$ cat src/rtl/load_ext_unit.sv
// load_ext_unit: handles a load request from the MEM stage. It checks alignment, issues one
// word read on the data bus, and waits a bounded number of cycles for the acknowledge. It then
// returns the aligned and sign- or zero-extended result together with an exception code.
//
// Ports:
//   clk, reset_n           clock (rising edge), asynchronous active-low reset
//   req_valid/req_ready    request handshake; ready only while idle
//   req_addr, req_ltype    byte address, load type (000 lw, 001 lh, 010 lhu, 011 lb, 100 lbu,
//                          101-111 treated as lw)
//   bus_rd                 read strobe, held until ack or timeout
//   bus_addr, bus_be       word address and little-endian byte lanes of the read
//   bus_ack, bus_rdata     read data valid strobe and data
//   rsp_valid              one-cycle result strobe
//   rsp_data, rsp_exc      result and exception code (00 none, 01 misaligned, 10 timeout),
//                          held until the next response
//   busy                   unit is not idle
module load_ext_unit #(
  parameter int unsigned TIMEOUT = 16
) (
  input  logic        clk,
  input  logic        reset_n,
  input  logic        req_valid,
  output logic        req_ready,
  input  logic [31:0] req_addr,
  input  logic [2:0]  req_ltype,
  output logic        bus_rd,
  output logic [31:0] bus_addr,
  output logic [3:0]  bus_be,
  input  logic        bus_ack,
  input  logic [31:0] bus_rdata,
  output logic        rsp_valid,
  output logic [31:0] rsp_data,
  output logic [1:0]  rsp_exc,
  output logic        busy
);

  localparam int unsigned CntW = $clog2(TIMEOUT + 1);
  localparam logic [CntW-1:0] CntLast = CntW'(TIMEOUT - 1);

  localparam logic [2:0] LtH  = 3'b001;
  localparam logic [2:0] LtHu = 3'b010;
  localparam logic [2:0] LtB  = 3'b011;
  localparam logic [2:0] LtBu = 3'b100;

  localparam logic [1:0] ExcNone    = 2'b00;
  localparam logic [1:0] ExcMis     = 2'b01;
  localparam logic [1:0] ExcTimeout = 2'b10;

  typedef enum logic [1:0] {StIdle, StBus, StResp} state_e;

  state_e          state_q, state_d;
  logic [CntW-1:0] cnt_q, cnt_d;
  logic [1:0]      lsb_q, lsb_d;
  logic [2:0]      ltype_q, ltype_d;
  logic [31:0]     bus_addr_q, bus_addr_d;
  logic [3:0]      bus_be_q, bus_be_d;
  logic [31:0]     rsp_data_q, rsp_data_d;
  logic [1:0]      rsp_exc_q, rsp_exc_d;

  // Request decode: size class, alignment and byte lanes.
  logic       req_is_h, req_is_b, req_is_w;
  logic       req_mis;
  logic [3:0] req_be;

  always_comb begin
    req_is_h = (req_ltype == LtH) || (req_ltype == LtHu);
    req_is_b = (req_ltype == LtB) || (req_ltype == LtBu);
    req_is_w = !req_is_h && !req_is_b;
    req_mis  = (req_is_w && (req_addr[1:0] != 2'b00)) || (req_is_h && req_addr[0]);
    if (req_is_b) begin
      req_be = 4'b0001 << req_addr[1:0];
    end else if (req_is_h) begin
      req_be = req_addr[1] ? 4'b1100 : 4'b0011;
    end else begin
      req_be = 4'b1111;
    end
  end

  // Extraction from the returned word using the latched address bits and load type.
  logic [7:0]  sel_byte;
  logic [15:0] sel_half;
  logic [31:0] ext_data;

  always_comb begin
    case (lsb_q)
      2'd0:    sel_byte = bus_rdata[7:0];
      2'd1:    sel_byte = bus_rdata[15:8];
      2'd2:    sel_byte = bus_rdata[23:16];
      default: sel_byte = bus_rdata[31:24];
    endcase
    sel_half = lsb_q[1] ? bus_rdata[31:16] : bus_rdata[15:0];
    case (ltype_q)
      LtH:     ext_data = {{16{sel_half[15]}}, sel_half};
      LtHu:    ext_data = {16'h0000, sel_half};
      LtB:     ext_data = {{24{sel_byte[7]}}, sel_byte};
      LtBu:    ext_data = {24'h000000, sel_byte};
      default: ext_data = bus_rdata;
    endcase
  end

  // Next-state logic.
  always_comb begin
    state_d    = state_q;
    cnt_d      = cnt_q;
    lsb_d      = lsb_q;
    ltype_d    = ltype_q;
    bus_addr_d = bus_addr_q;
    bus_be_d   = bus_be_q;
    rsp_data_d = rsp_data_q;
    rsp_exc_d  = rsp_exc_q;

    case (state_q)
      StIdle: begin
        if (req_valid) begin
          lsb_d   = req_addr[1:0];
          ltype_d = req_ltype;
          cnt_d   = '0;
          if (req_mis) begin
            // Misaligned loads never touch the bus.
            state_d    = StResp;
            rsp_data_d = 32'h0;
            rsp_exc_d  = ExcMis;
          end else begin
            state_d    = StBus;
            bus_addr_d = {req_addr[31:2], 2'b00};
            bus_be_d   = req_be;
          end
        end
      end
      StBus: begin
        // An ack on the terminal-count cycle still wins over the timeout.
        if (bus_ack) begin
          state_d    = StResp;
          rsp_data_d = ext_data;
          rsp_exc_d  = ExcNone;
        end else if (cnt_q == CntLast) begin
          state_d    = StResp;
          rsp_data_d = 32'h0;
          rsp_exc_d  = ExcTimeout;
        end else begin
          cnt_d = cnt_q + CntW'(1);
        end
      end
      StResp: begin
        state_d = StIdle;
      end
      default: begin
        state_d = StIdle;
      end
    endcase
  end

  always_ff @(posedge clk or negedge reset_n) begin
    if (!reset_n) begin
      state_q    <= StIdle;
      cnt_q      <= '0;
      lsb_q      <= 2'b00;
      ltype_q    <= 3'b000;
      bus_addr_q <= 32'h0;
      bus_be_q   <= 4'h0;
      rsp_data_q <= 32'h0;
      rsp_exc_q  <= ExcNone;
    end else begin
      state_q    <= state_d;
      cnt_q      <= cnt_d;
      lsb_q      <= lsb_d;
      ltype_q    <= ltype_d;
      bus_addr_q <= bus_addr_d;
      bus_be_q   <= bus_be_d;
      rsp_data_q <= rsp_data_d;
      rsp_exc_q  <= rsp_exc_d;
    end
  end

  // Ready is masked by reset so it only rises once reset is released.
  assign req_ready = (state_q == StIdle) && reset_n;
  assign bus_rd    = (state_q == StBus);
  assign bus_addr  = bus_addr_q;
  assign bus_be    = bus_be_q;
  assign rsp_valid = (state_q == StResp);
  assign rsp_data  = rsp_data_q;
  assign rsp_exc   = rsp_exc_q;
  assign busy      = (state_q != StIdle);

endmodule
$ cat config.mk
export PLATFORM = asap7
export DESIGN_NAME = load_ext_unit
export DESIGN_NICKNAME = d
export VERILOG_FILES = /design/src/rtl/load_ext_unit.sv
export SDC_FILE = /design/constraint.sdc
export NUM_CORES = 1
export LEC_CHECK = 0
export BUFFER_PORTS_ARGS = -buffer_cell BUFx2_ASAP7_75t_R
export CORE_MARGIN = 1
export CORE_UTILIZATION = 49
export CORNER = BC
export CTS_BUF_LIST = BUFx16f_ASAP7_75t_R
export DETAILED_ROUTE_END_ITERATION = 12
export PLACE_DENSITY_LB_ADDON = 0.3
export SYNTH_ARGS = -nofsm -noshare
export SYNTH_HDL_FRONTEND = slang
export SYNTH_SLANG_ARGS = --single-unit
$ cat constraint.sdc
# times in ps, capacitances in fF
create_clock -name clk -period 190 [get_ports clk]
set_input_delay 9.5 -clock clk [delete_from_list [all_inputs] [get_ports clk]]
set_output_delay 9.5 -clock clk [all_outputs]
set_load 2 [all_outputs]
==> flow_metrics.py, run 1 <==
metrics = {
    "power_and_ir_drop": {
        "powerDensity_nw_per_um2": 47100,
        "seqPwrFrac": 0.274,
        "internal_power_mw": 2.69,
        "switchingPower_mw": 1.65,
        "p_leak_nw": 47.7,
        "clkPwrFrac": 0.166,
        "comb_power_share": 0.560,
        "ir_drop_uv": 17000,
        "sw_frac_of_total": 0.380,
    },
    "detailed_routing": {
        "routed_wl_mm": 1.62,
        "viasPerCell": 6.52,
        "wl_m2_um": 502,
        "m3_length_um": 811,
        "dr.pass1.iters": 4,
        "drcViolationCount": 0,
        "wl_m4_um": 188,
        "drt_iter0_markers": 246,
        "drt.antenna.violating_nets": 0,
        "routedWlPerCell_um": 1.86,
        "vias": 5688,
    },
    "sta": {
        "hold_violations": 0,
        "maxSlewHeadroom": 0.452,
        "rsz0062_at_grt": "true",
        "final_max_slew_viol_count": 0,
        "timing.fmax_ghz": 5.23,
        "fin_crit_sh": 1.01,
        "tightest_slew_ps": 175,
        "fin_worst_skew_ps": 2.56,
        "layout_setup_ws_ps": -1.27,
        "setup_viol": 8,
        "fin_crit_ps": 191,
    },
    "finish": {
        "stdcell_area_sq_um": 92.1,
        "multi_input_area_sq_um": 28.5,
        "drive_above_1_share": 0.470,
        "n_antenna_cell": 0,
        "area.sequential_sq_um": 30.3,
        "nets": 854,
        "fillerInstances": 653,
        "fin_util": 0.703,
        "area_delta_synth_final_pct": 40.1,
        "final_cells": 872,
    },
    "critical_path": {
        "end_kind": "flop",
        "critical_path_required_ps": 212,
        "path_class": "flop to flop",
        "start_kind": "flop",
        "arrival_ps": 213,
        "cp_slowest_stage_delay_ps": 42,
        "cp_cell_sequence": "BUFx3 > NAND2x1 > OA211x2 > OA21x2 > BUFx6f > OAI21x1 > AO32x1",
        "crit_fanout": 6,
        "cp_slowest_cell": "DFFASRHQNx1",
    },
    "synthesis": {
        "synth_cells": 470,
        "synth_area_sq_um": 65.8,
        "yosys.area.top_type_share": 0.461,
        "yosysUniqueCellTypes": 37,
        "synth_warnings": 1,
        "ys_ff_latch": 80,
        "synth_area_leaders": "DFFASRHQNx1 (46%), NAND2x1 (8.9%), OA21x2 (6.2%), INVx1 (5.7%), OAI21x1 (4.1%)",
        "synthTopCellsByCount": "INVx1 (86), DFFASRHQNx1 (80), NAND2x1 (67)",
        "seq_area_frac_synth": 0.461,
        "synth_top_flop_cell": "DFFASRHQNx1",
        "synth.most_common_cell": "INVx1",
        "synth_top_area_cell": "DFFASRHQNx1",
        "syn_area_per_cell_sq_um": 0.140,
        "async_flop_share": 1.00,
    },
    "floorplanning": {
        "core_sq_um": 131,
        "num_io_pins": 145,
        "die_y_um": 13.6,
        "start_util": 0.502,
        "die-area_sq_um": 185,
        "fp.dieW_um": 13.6,
        "rows": 42,
    },
    "outcome": {
        "violations": "setup timing",
        "status": "finished with violations",
    },
    "global_routing": {
        "grt_overflow": 0,
        "grtUsageTotal": 0.109,
        "grt_max_degree": 81,
        "grt_pass1_vias": 5334,
        "grt_pass1_wl_mm": 2.52,
    },
    "cts": {
        "cts_buffer_depth": 2,
        "clock_sinks": 80,
        "clkTransAtPathRegs_ps": 9,
        "numCtsBuffers": 9,
        "root_buffer": "BUFx16f",
        "insertion_delay_ps": 37,
        "tritoncts": "built",
        "htree_num_levels": 3,
    },
    "flow_run": {
        "timing.max_cap.violations": 0,
    },
    "placed_design": {
        "gp_congestion": 0.563,
        "numPortBuffers": 142,
        "placed_area_sq_um": 82.4,
        "dp_hpwl_mm": 1.17,
        "post-place-cells": 779,
    },
    "worst_hold_path": {
        "hp-class": "input port to flop",
    },
}
[worst paths after layout]
path	slack [ps]	cells past startpoint	start	endpoint
min in group asynchronous	9	4	reset_n	rsp_data[5]
max in group asynchronous	118	4	reset_n	rsp_data[12]
hold / removal	4	3	req_ltype[1]	ltype_q[1]
setup / recovery	-1	7	lsb_q[0]	rsp_data[26]
setup reg to reg	-1	7	lsb_q[0]	rsp_data[26]
hold reg to reg	39	1	rsp_exc[0]	rsp_exc[0]
[power groups by stage]
stage,Clock (mW),Sequential (mW),Combinational (mW)
global route,0.745,1.20,2.53
detailed placement,0,1.21,2.24
CTS,0.726,1.19,2.38
global placement,0,1.20,2.22
floorplan,0,1.19,1.68
finish,0.721,1.19,2.43
[per-layer routing]
layer | GRT usage | part of all wire | vias up
M5 | 0.0519 | 0.072 | 0
M4 | 0.0319 | 0.12 | 124
M7 | 0 | 0 | -
M1 | - | - | 2126
M2 | 0.230 | 0.31 | 2989
M3 | 0.222 | 0.50 | 449
M6 | 0 | 0 | 0
[metrics by stage]
step                worst slack (ps)  power, mW  hold WS, ps  TNS, ps
floorplan                      -5.05       2.87        -7.40    -5.05
global placement               -2.53       3.42         25.8    -6.81
detailed placement             -4.12       3.45         25.9    -35.7
CTS                            -3.22       4.29        0.564    -12.6
global route                   -5.21       4.48         3.08    -59.3
finish                         -1.27       4.34         3.80    -3.95
[state kept, by name, indices dropped and copies added, names as in the netlist]
| name | cells |
|---|---|
| rsp_exc | 2 |
| bus_addr | 30 |
| state_q | 2 |
| rsp_data | 32 |
| cnt_q | 5 |
| ltype_q | 3 |
| bus_be | 4 |
| lsb_q | 2 |
[layout by cell type (no fill, tap or decap), drive strengths merged, types with 6 or more instances in the layout]
| cell | count |
|---|---|
| BUF | 264 |
| INV | 96 |
| DFFASRHQN | 80 |
| TIEHI | 80 |
| NAND2 | 67 |
| OA21 | 40 |
| AO32 | 35 |
| OAI21 | 23 |
| AND2 | 20 |
| AO21 | 20 |
| AO221 | 11 |
| OA211 | 8 |
| NOR2 | 6 |
[cell type report]
cell class	instances	area share
Timing Repair Buffer	255	0.217
Clock inverter	7	0.00506
Multi-Input combinational cell	266	0.309
Tap cell	84	0.0266
Clock buffer	9	0.0313
Sequential cell	80	0.329
Inverter	89	0.0427
Tie cell	82	0.0389
[critical path: cells and delay by family (launching register included)]
family	cells	cell delay (ps)
AOI/OAI and AO/OA	4	87
DFF	1	42
buffers and inverters	2	38
and+or+nand+nor	1	7
[cells by family after synthesis]
logic type                 after synthesis  synth area share
DFF                                     80             0.461
other                                    2           0.00133
buffers and inverters                  123             0.111
AOI/OAI and AO/OA                      152             0.268
adders and majority gates                1           0.00200
xor gates and xnor gates                 2           0.00488
and+or+nand+nor                        110             0.151
[timing repair]
action,CTS,global route
setup buffers,7,5
gates resized for setup,5,2
cloned,2,0
endpoints found under the setup margin,28,35
pin swaps,21,14
endpoints found under the hold margin,62,4
hold buffers,62,1
Power figures use the tool's default switching activity.
==> run 2, diff against run 1 <==
- CORE_UTILIZATION: 49 -> 54
- clock period: 190 -> 180 ps (I/O delays scaled with it)
==> run 2 against run 1 <==
The run still ends with setup timing unresolved. Combinational power is 12% higher. Die area decreased by 7.9%. Via count increased by 4.2%. Final cell count is 0.80% higher. Hold slack got worse by 1.8 ps. Clock skew is 1.6 ps higher. Critical endpoint is now rsp_data[2].
==> flow_metrics.py, run 2 (same netlist as run 1, synthesis figures left out) <==
metrics = {
    "critical_path": {
        "cp_slowest_cell": "DFFASRHQNx1",
        "arrival_ps": 222,
        "cp_slowest_stage_delay_ps": 53,
        "crit_fanout": 5,
        "r2r_slack_ps": -11,
        "r2r-end": "rsp_data[2]",
        "ff2ff_path_depth": 5,
        "path_class": "flop to flop",
        "end_kind": "flop",
        "critical_path_required_ps": 211,
        "rr_startpoint": "ltype_q[0]",
        "cp_cell_sequence": "NAND2x1 > XNOR2x2 > BUFx6f > AO222x2 > AO32x2",
        "start_kind": "flop",
    },
    "worst_hold_path": {
        "hp-class": "input port to flop",
        "min_path_cells": 3,
        "holdPathEnd": "ltype_q[0]",
        "hold_start": "req_ltype[0]",
    },
    "floorplanning": {
        "die_y_um": 13.0,
        "core_sq_um": 118,
        "start_util": 0.556,
        "num_io_pins": 145,
        "die-area_sq_um": 170,
        "rows": 40,
        "fp.dieW_um": 13.0,
    },
    "outcome": {
        "violations": "setup timing",
        "status": "finished with violations",
    },
    "sta": {
        "fin_worst_skew_ps": 4.11,
        "timing.setup.tns_ps": -319,
        "timing.fmax_ghz": 5.24,
        "setup_viol": 58,
        "final_max_slew_viol_count": 0,
        "hold_violations": 0,
        "fin_crit_sh": 1.06,
        "maxSlewHeadroom": 0.663,
        "tightest_slew_ps": 108,
        "fin_crit_ps": 191,
        "rsz0062_at_grt": "true",
        "layout_setup_ws_ps": -10.9,
    },
    "power_and_ir_drop": {
        "powerDensity_nw_per_um2": 50200,
        "clkPwrFrac": 0.158,
        "power.total_mw": 4.74,
        "seqPwrFrac": 0.267,
        "comb_power_share": 0.575,
        "p_leak_nw": 50.7,
        "sw_frac_of_total": 0.379,
        "switchingPower_mw": 1.80,
        "ir_drop_uv": 25400,
        "internal_power_mw": 2.94,
    },
    "placed_design": {
        "numPortBuffers": 142,
        "placed_area_sq_um": 83.3,
        "gp_congestion": 0.621,
        "dp_hpwl_mm": 1.20,
    },
    "finish": {
        "area_delta_synth_final_pct": 43.3,
        "final_cell_mix": "BUFx2 (204), INVx1 (87), DFFASRHQNx1 (80), TIEHIx1 (80), NAND2x1 (61)",
        "largest_reg_flops": 32,
        "stdcell_area_sq_um": 94.3,
        "drive_above_1_share": 0.489,
        "layout_commonest_cell": "BUFx2",
        "fin_util": 0.796,
        "nets": 866,
        "n_antenna_cell": 0,
    },
    "cts": {
        "numCtsBuffers": 9,
        "clkTransAtPathRegs_ps": 9,
        "clock_sinks": 80,
        "cts_buffer_depth": 2,
        "tritoncts": "built",
        "htree_num_levels": 3,
        "insertion_delay_ps": 39,
        "root_buffer": "BUFx16f",
    },
    "detailed_routing": {
        "vias": 5928,
        "dr.pass1.iters": 4,
        "routed_wl_mm": 1.76,
        "drcViolationCount": 0,
        "routedWlPerCell_um": 2.00,
        "drt_iter0_markers": 155,
        "viasPerCell": 6.74,
        "drt.antenna.violating_nets": 0,
    },
    "global_routing": {
        "grtUsageTotal": 0.125,
        "grt_pass1_wl_mm": 2.70,
        "grt_overflow": 0,
        "grt_max_degree": 81,
        "grt_pass1_vias": 5767,
    },
    "flow_run": {
        "timing.max_cap.violations": 0,
    },
}
-- run 2: worst max-delay path by stage --
| stage | from | end | slack [ps] | cells after the start |
|---|---|---|---|---|
| global route | ltype_q[0] | rsp_data[7] | -14 | 6 |
| floorplan | state_q[1] | cnt_q[3] | -15 | 7 |
| detailed placement | ltype_q[0] | rsp_data[2] | -12 | 6 |
| CTS | ltype_q[0] | rsp_data[7] | -7 | 6 |
| global placement | ltype_q[0] | rsp_data[2] | -7 | 6 |
| finish | ltype_q[0] | rsp_data[2] | -11 | 5 |
-- run 2: worst max-delay path: cells and delay by family (launching register included) --
family,cells,cell delay (ps)
flops,1,53
simple gates,1,21
xor+xnor,1,35
compound gates,2,57
buf+inv,1,16
-- run 2: what timing repair did --
item / 4_1_cts / 5_1_grt
pin swaps: 32 / 24
endpoints found under the hold margin: 45 / 0
cloned: 0 / 4
gates resized for setup: 10 / 14
endpoints found under the setup margin: 33 / 50
setup buffers: 10 / 5
hold buffers: 62 / 0
-- run 2: layout make-up --
type / instances / area [sq um]
tie: 82 / 3.59
tap: 80 / 2.33
timing repair buffer: 268 / 21.9
fill: 512 / 24.1
sequential: 80 / 30.3
clock buffer: 9 / 2.89
multi-input combinational: 265 / 29.0
clock inverter: 6 / 0.365
inverter: 89 / 3.95
-- run 2: layer usage --
layer | share of wire | routed length, um | vias up | track usage
M5 | 0.067 | 118 | 0 | 0.0541
M3 | 0.52 | 908 | 528 | 0.268
M2 | 0.29 | 506 | 3126 | 0.255
M1 | - | - | 2148 | -
M6 | 0 | 0 | 0 | 0
M7 | 0 | 0 | - | 0
M4 | 0.13 | 223 | 126 | 0.0357
-- run 2: through the flow --
stage / std cells / setup WS, ps / hold WS (ps)
detailed placement: 783 / -12.3 / 25.4
floorplan: 550 / -15.0 / -7.90
global route: 879 / -14.5 / 0.840
global placement: 783 / -6.77 / 25.3
finish: 879 / -10.9 / 2.04
CTS: 870 / -7.44 / 1.43
-- run 2: power groups by stage --
| stage | Clock [mW] | Combinational [mW] | Sequential, mW |
|---|---|---|---|
| floorplan | 0 | 1.79 | 1.25 |
| global route | 0.773 | 2.82 | 1.28 |
| global placement | 0 | 2.42 | 1.26 |
| finish | 0.750 | 2.72 | 1.26 |
| CTS | 0.750 | 2.64 | 1.25 |
| detailed placement | 0 | 2.45 | 1.27 |
==> run 3, diff against run 2 <==
- CORE_UTILIZATION: 54 -> 44
- clock period: 180 -> 190 ps (I/O delays scaled with it)
==> run 3 against run 2 <==
The run still ends with setup timing unresolved. Worst setup slack better by 8.1 ps. Critical endpoint is now rsp_data[4]. First-iteration DRC count is 30% higher. Sequential share of layout area increased by 0.60 points. Largest power group unchanged. Combinational power fell by 10%. Via count fell by 4.0%. Critical path type unchanged. Routed wire length down 5.1%. Register-to-register slack better by 8 ps. Global-route usage is 2.6 points lower. Final area down 1.8%. Highest routed layer unchanged. Utilization decreased by 16 points. Total power down 7.8%. Final cell count down 0.46%.
==> flow_metrics.py, run 3 (same netlist as run 1, synthesis figures left out) <==
metrics = {
    "outcome": {
        "violations": "setup timing",
        "status": "finished with violations",
    },
    "flow_run": {
        "timing.max_cap.violations": 0,
    },
    "critical_path": {
        "cp_slowest_cell": "DFFASRHQNx1",
        "start_kind": "flop",
        "cp_slowest_stage_delay_ps": 52,
        "cp_top_family": "compound AO/OA/AOI/OAI gates",
        "cp_cell_sequence": "INVx1 > OA211x2 > OR3x2 > AO222x2 > AO32x2",
        "crit_buf_inv": 1,
        "arrival_ps": 224,
        "r2r-end": "rsp_data[4]",
        "end_kind": "flop",
        "ff2ff_path_depth": 5,
        "r2r_slack_ps": -3,
        "path_class": "flop to flop",
        "critical_path_required_ps": 221,
        "rr_startpoint": "ltype_q[0]",
        "crit_fanout": 5,
    },
    "finish": {
        "layout_commonest_cell": "BUFx2",
        "nets": 853,
        "area_delta_synth_final_pct": 40.7,
        "final_cell_mix": "BUFx2 (206), INVx1 (86), DFFASRHQNx1 (80), TIEHIx1 (80), NAND2x1 (66)",
        "largest_reg_flops": 32,
        "n_antenna_cell": 0,
        "fin_util": 0.641,
        "area.sequential_sq_um": 30.3,
        "multi_input_area_sq_um": 28.6,
        "drive_above_1_share": 0.474,
        "fillerInstances": 729,
    },
    "placed_design": {
        "gp_congestion": 0.566,
        "pre_cts_ws_ps": -2.86,
        "dp_hpwl_mm": 1.20,
        "numPortBuffers": 142,
    },
    "floorplanning": {
        "num_io_pins": 145,
        "die_y_um": 14.2,
        "start_util": 0.456,
        "fp.dieW_um": 14.2,
        "core_sq_um": 144,
        "rows": 44,
        "die-area_sq_um": 202,
    },
    "sta": {
        "fin_crit_ps": 193,
        "layout_setup_ws_ps": -2.86,
        "fin_crit_sh": 1.02,
        "hold_violations": 0,
        "setup_viol": 7,
        "rsz0062_at_grt": "true",
        "timing.fmax_ghz": 5.18,
        "final_max_slew_viol_count": 0,
        "fin_worst_skew_ps": 3.72,
        "maxSlewHeadroom": 0.655,
        "tightest_slew_ps": 111,
    },
    "cts": {
        "cts_buffer_depth": 2,
        "clkTransAtPathRegs_ps": 9,
        "insertion_delay_ps": 38,
        "htree_num_levels": 3,
        "tritoncts": "built",
        "numCtsBuffers": 9,
        "clock_sinks": 80,
        "root_buffer": "BUFx16f",
    },
    "detailed_routing": {
        "drcViolationCount": 0,
        "drt.antenna.violating_nets": 0,
        "routed_wl_mm": 1.67,
        "m3_length_um": 843,
        "drt_iter0_markers": 201,
        "vias": 5689,
        "viasPerCell": 6.50,
        "routedWlPerCell_um": 1.90,
        "wl_m2_um": 537,
        "wl_m4_um": 180,
        "dr.pass1.iters": 4,
    },
    "global_routing": {
        "grt_max_degree": 81,
        "grtUsageTotal": 0.0995,
        "grt_pass1_wl_mm": 2.52,
        "grt_pass1_vias": 5458,
        "grt_overflow": 0,
    },
    "power_and_ir_drop": {
        "clkPwrFrac": 0.169,
        "ir_drop_uv": 11000,
        "power.total_mw": 4.37,
        "powerDensity_nw_per_um2": 47200,
        "seqPwrFrac": 0.273,
        "internal_power_mw": 2.70,
        "p_leak_nw": 48.3,
        "switchingPower_mw": 1.67,
        "comb_power_share": 0.558,
        "sw_frac_of_total": 0.381,
    },
    "worst_hold_path": {
        "hold_start": "req_ltype[0]",
        "min_path_cells": 3,
        "hp-class": "input port to flop",
        "holdPathEnd": "ltype_q[0]",
    },
}
==> run 3: cell types whose count changed in the layout (fill, tap and decap cells not counted), sizes merged <==
cell | before | now
INV | 95 | 96
BUF | 277 | 263
XNOR2 | 1 | 2
==> run 3: metal layers <==
| layer | global-route usage | vias to the layer above | share of wire |
|---|---|---|---|
| M2 | 0.203 | 3022 | 0.32 |
| M1 | - | 2124 | - |
| M4 | 0.0341 | 124 | 0.11 |
| M7 | 0 | - | 0 |
| M6 | 0 | 0 | 0 |
| M3 | 0.208 | 419 | 0.51 |
| M5 | 0.0418 | 0 | 0.062 |
==> run 3: worst max path at each step <==
stage | start | to | slack, ps | depth (start not counted)
floorplan | state_q[1] | cnt_q[3] | -5 | 7
global placement | ltype_q[0] | rsp_data[9] | -0.03 | 6
detailed placement | ltype_q[0] | rsp_data[13] | -3 | 6
CTS | state_q[1] | cnt_q[3] | 0.5 | 6
global route | ltype_q[0] | rsp_data[4] | -7 | 5
finish | ltype_q[0] | rsp_data[4] | -3 | 5
==> run 3: area by class of cell <==
type                            count  share of cell area
Sequential cell                    80               0.328
Clock buffer                        9              0.0312
Multi-Input combinational cell    266               0.309
Timing Repair Buffer              254               0.218
Tie cell                           82              0.0388
Tap cell                           88              0.0277
Clock inverter                      7             0.00599
Inverter                           89              0.0425
==> run 3: tightest hold or removal path, delay by kind of cell <==
family | cells | cell delay (ps)
simple gates | 1 | 16
buf+inv | 1 | 14
compound gates | 1 | 12
==> run 3: repair_timing <==
item	in CTS	in global routing
resized for setup	3	11
hold endpoints to repair	59	0
pin swaps	2	9
gates cloned	0	4
hold buffers	64	0
setup buffers	4	8
setup endpoints to repair	18	57
==> run 3: power groups by stage <==
| stage | sequential [mW] | combinational (mW) | clock [mW] |
|---|---|---|---|
| floorplan | 1.19 | 1.68 | 0 |
| global placement | 1.21 | 2.23 | 0 |
| detailed placement | 1.21 | 2.26 | 0 |
| CTS | 1.19 | 2.33 | 0.741 |
| global route | 1.20 | 2.54 | 0.761 |
| finish | 1.19 | 2.44 | 0.738 |
==> run 3: per-stage QoR <==
stage,std cells,hold slack (ps),instance area (sq um),TNS (ps)
after global placement,779,25.8,82.3,-0.0304
after CTS,863,3.15,90.9,0
after floorplan,550,-7.40,69.3,-5.05
after detailed placement,779,25.9,82.3,-15.4
final,875,3.16,92.6,-7.32
after global routing,875,1.65,92.6,-88.6
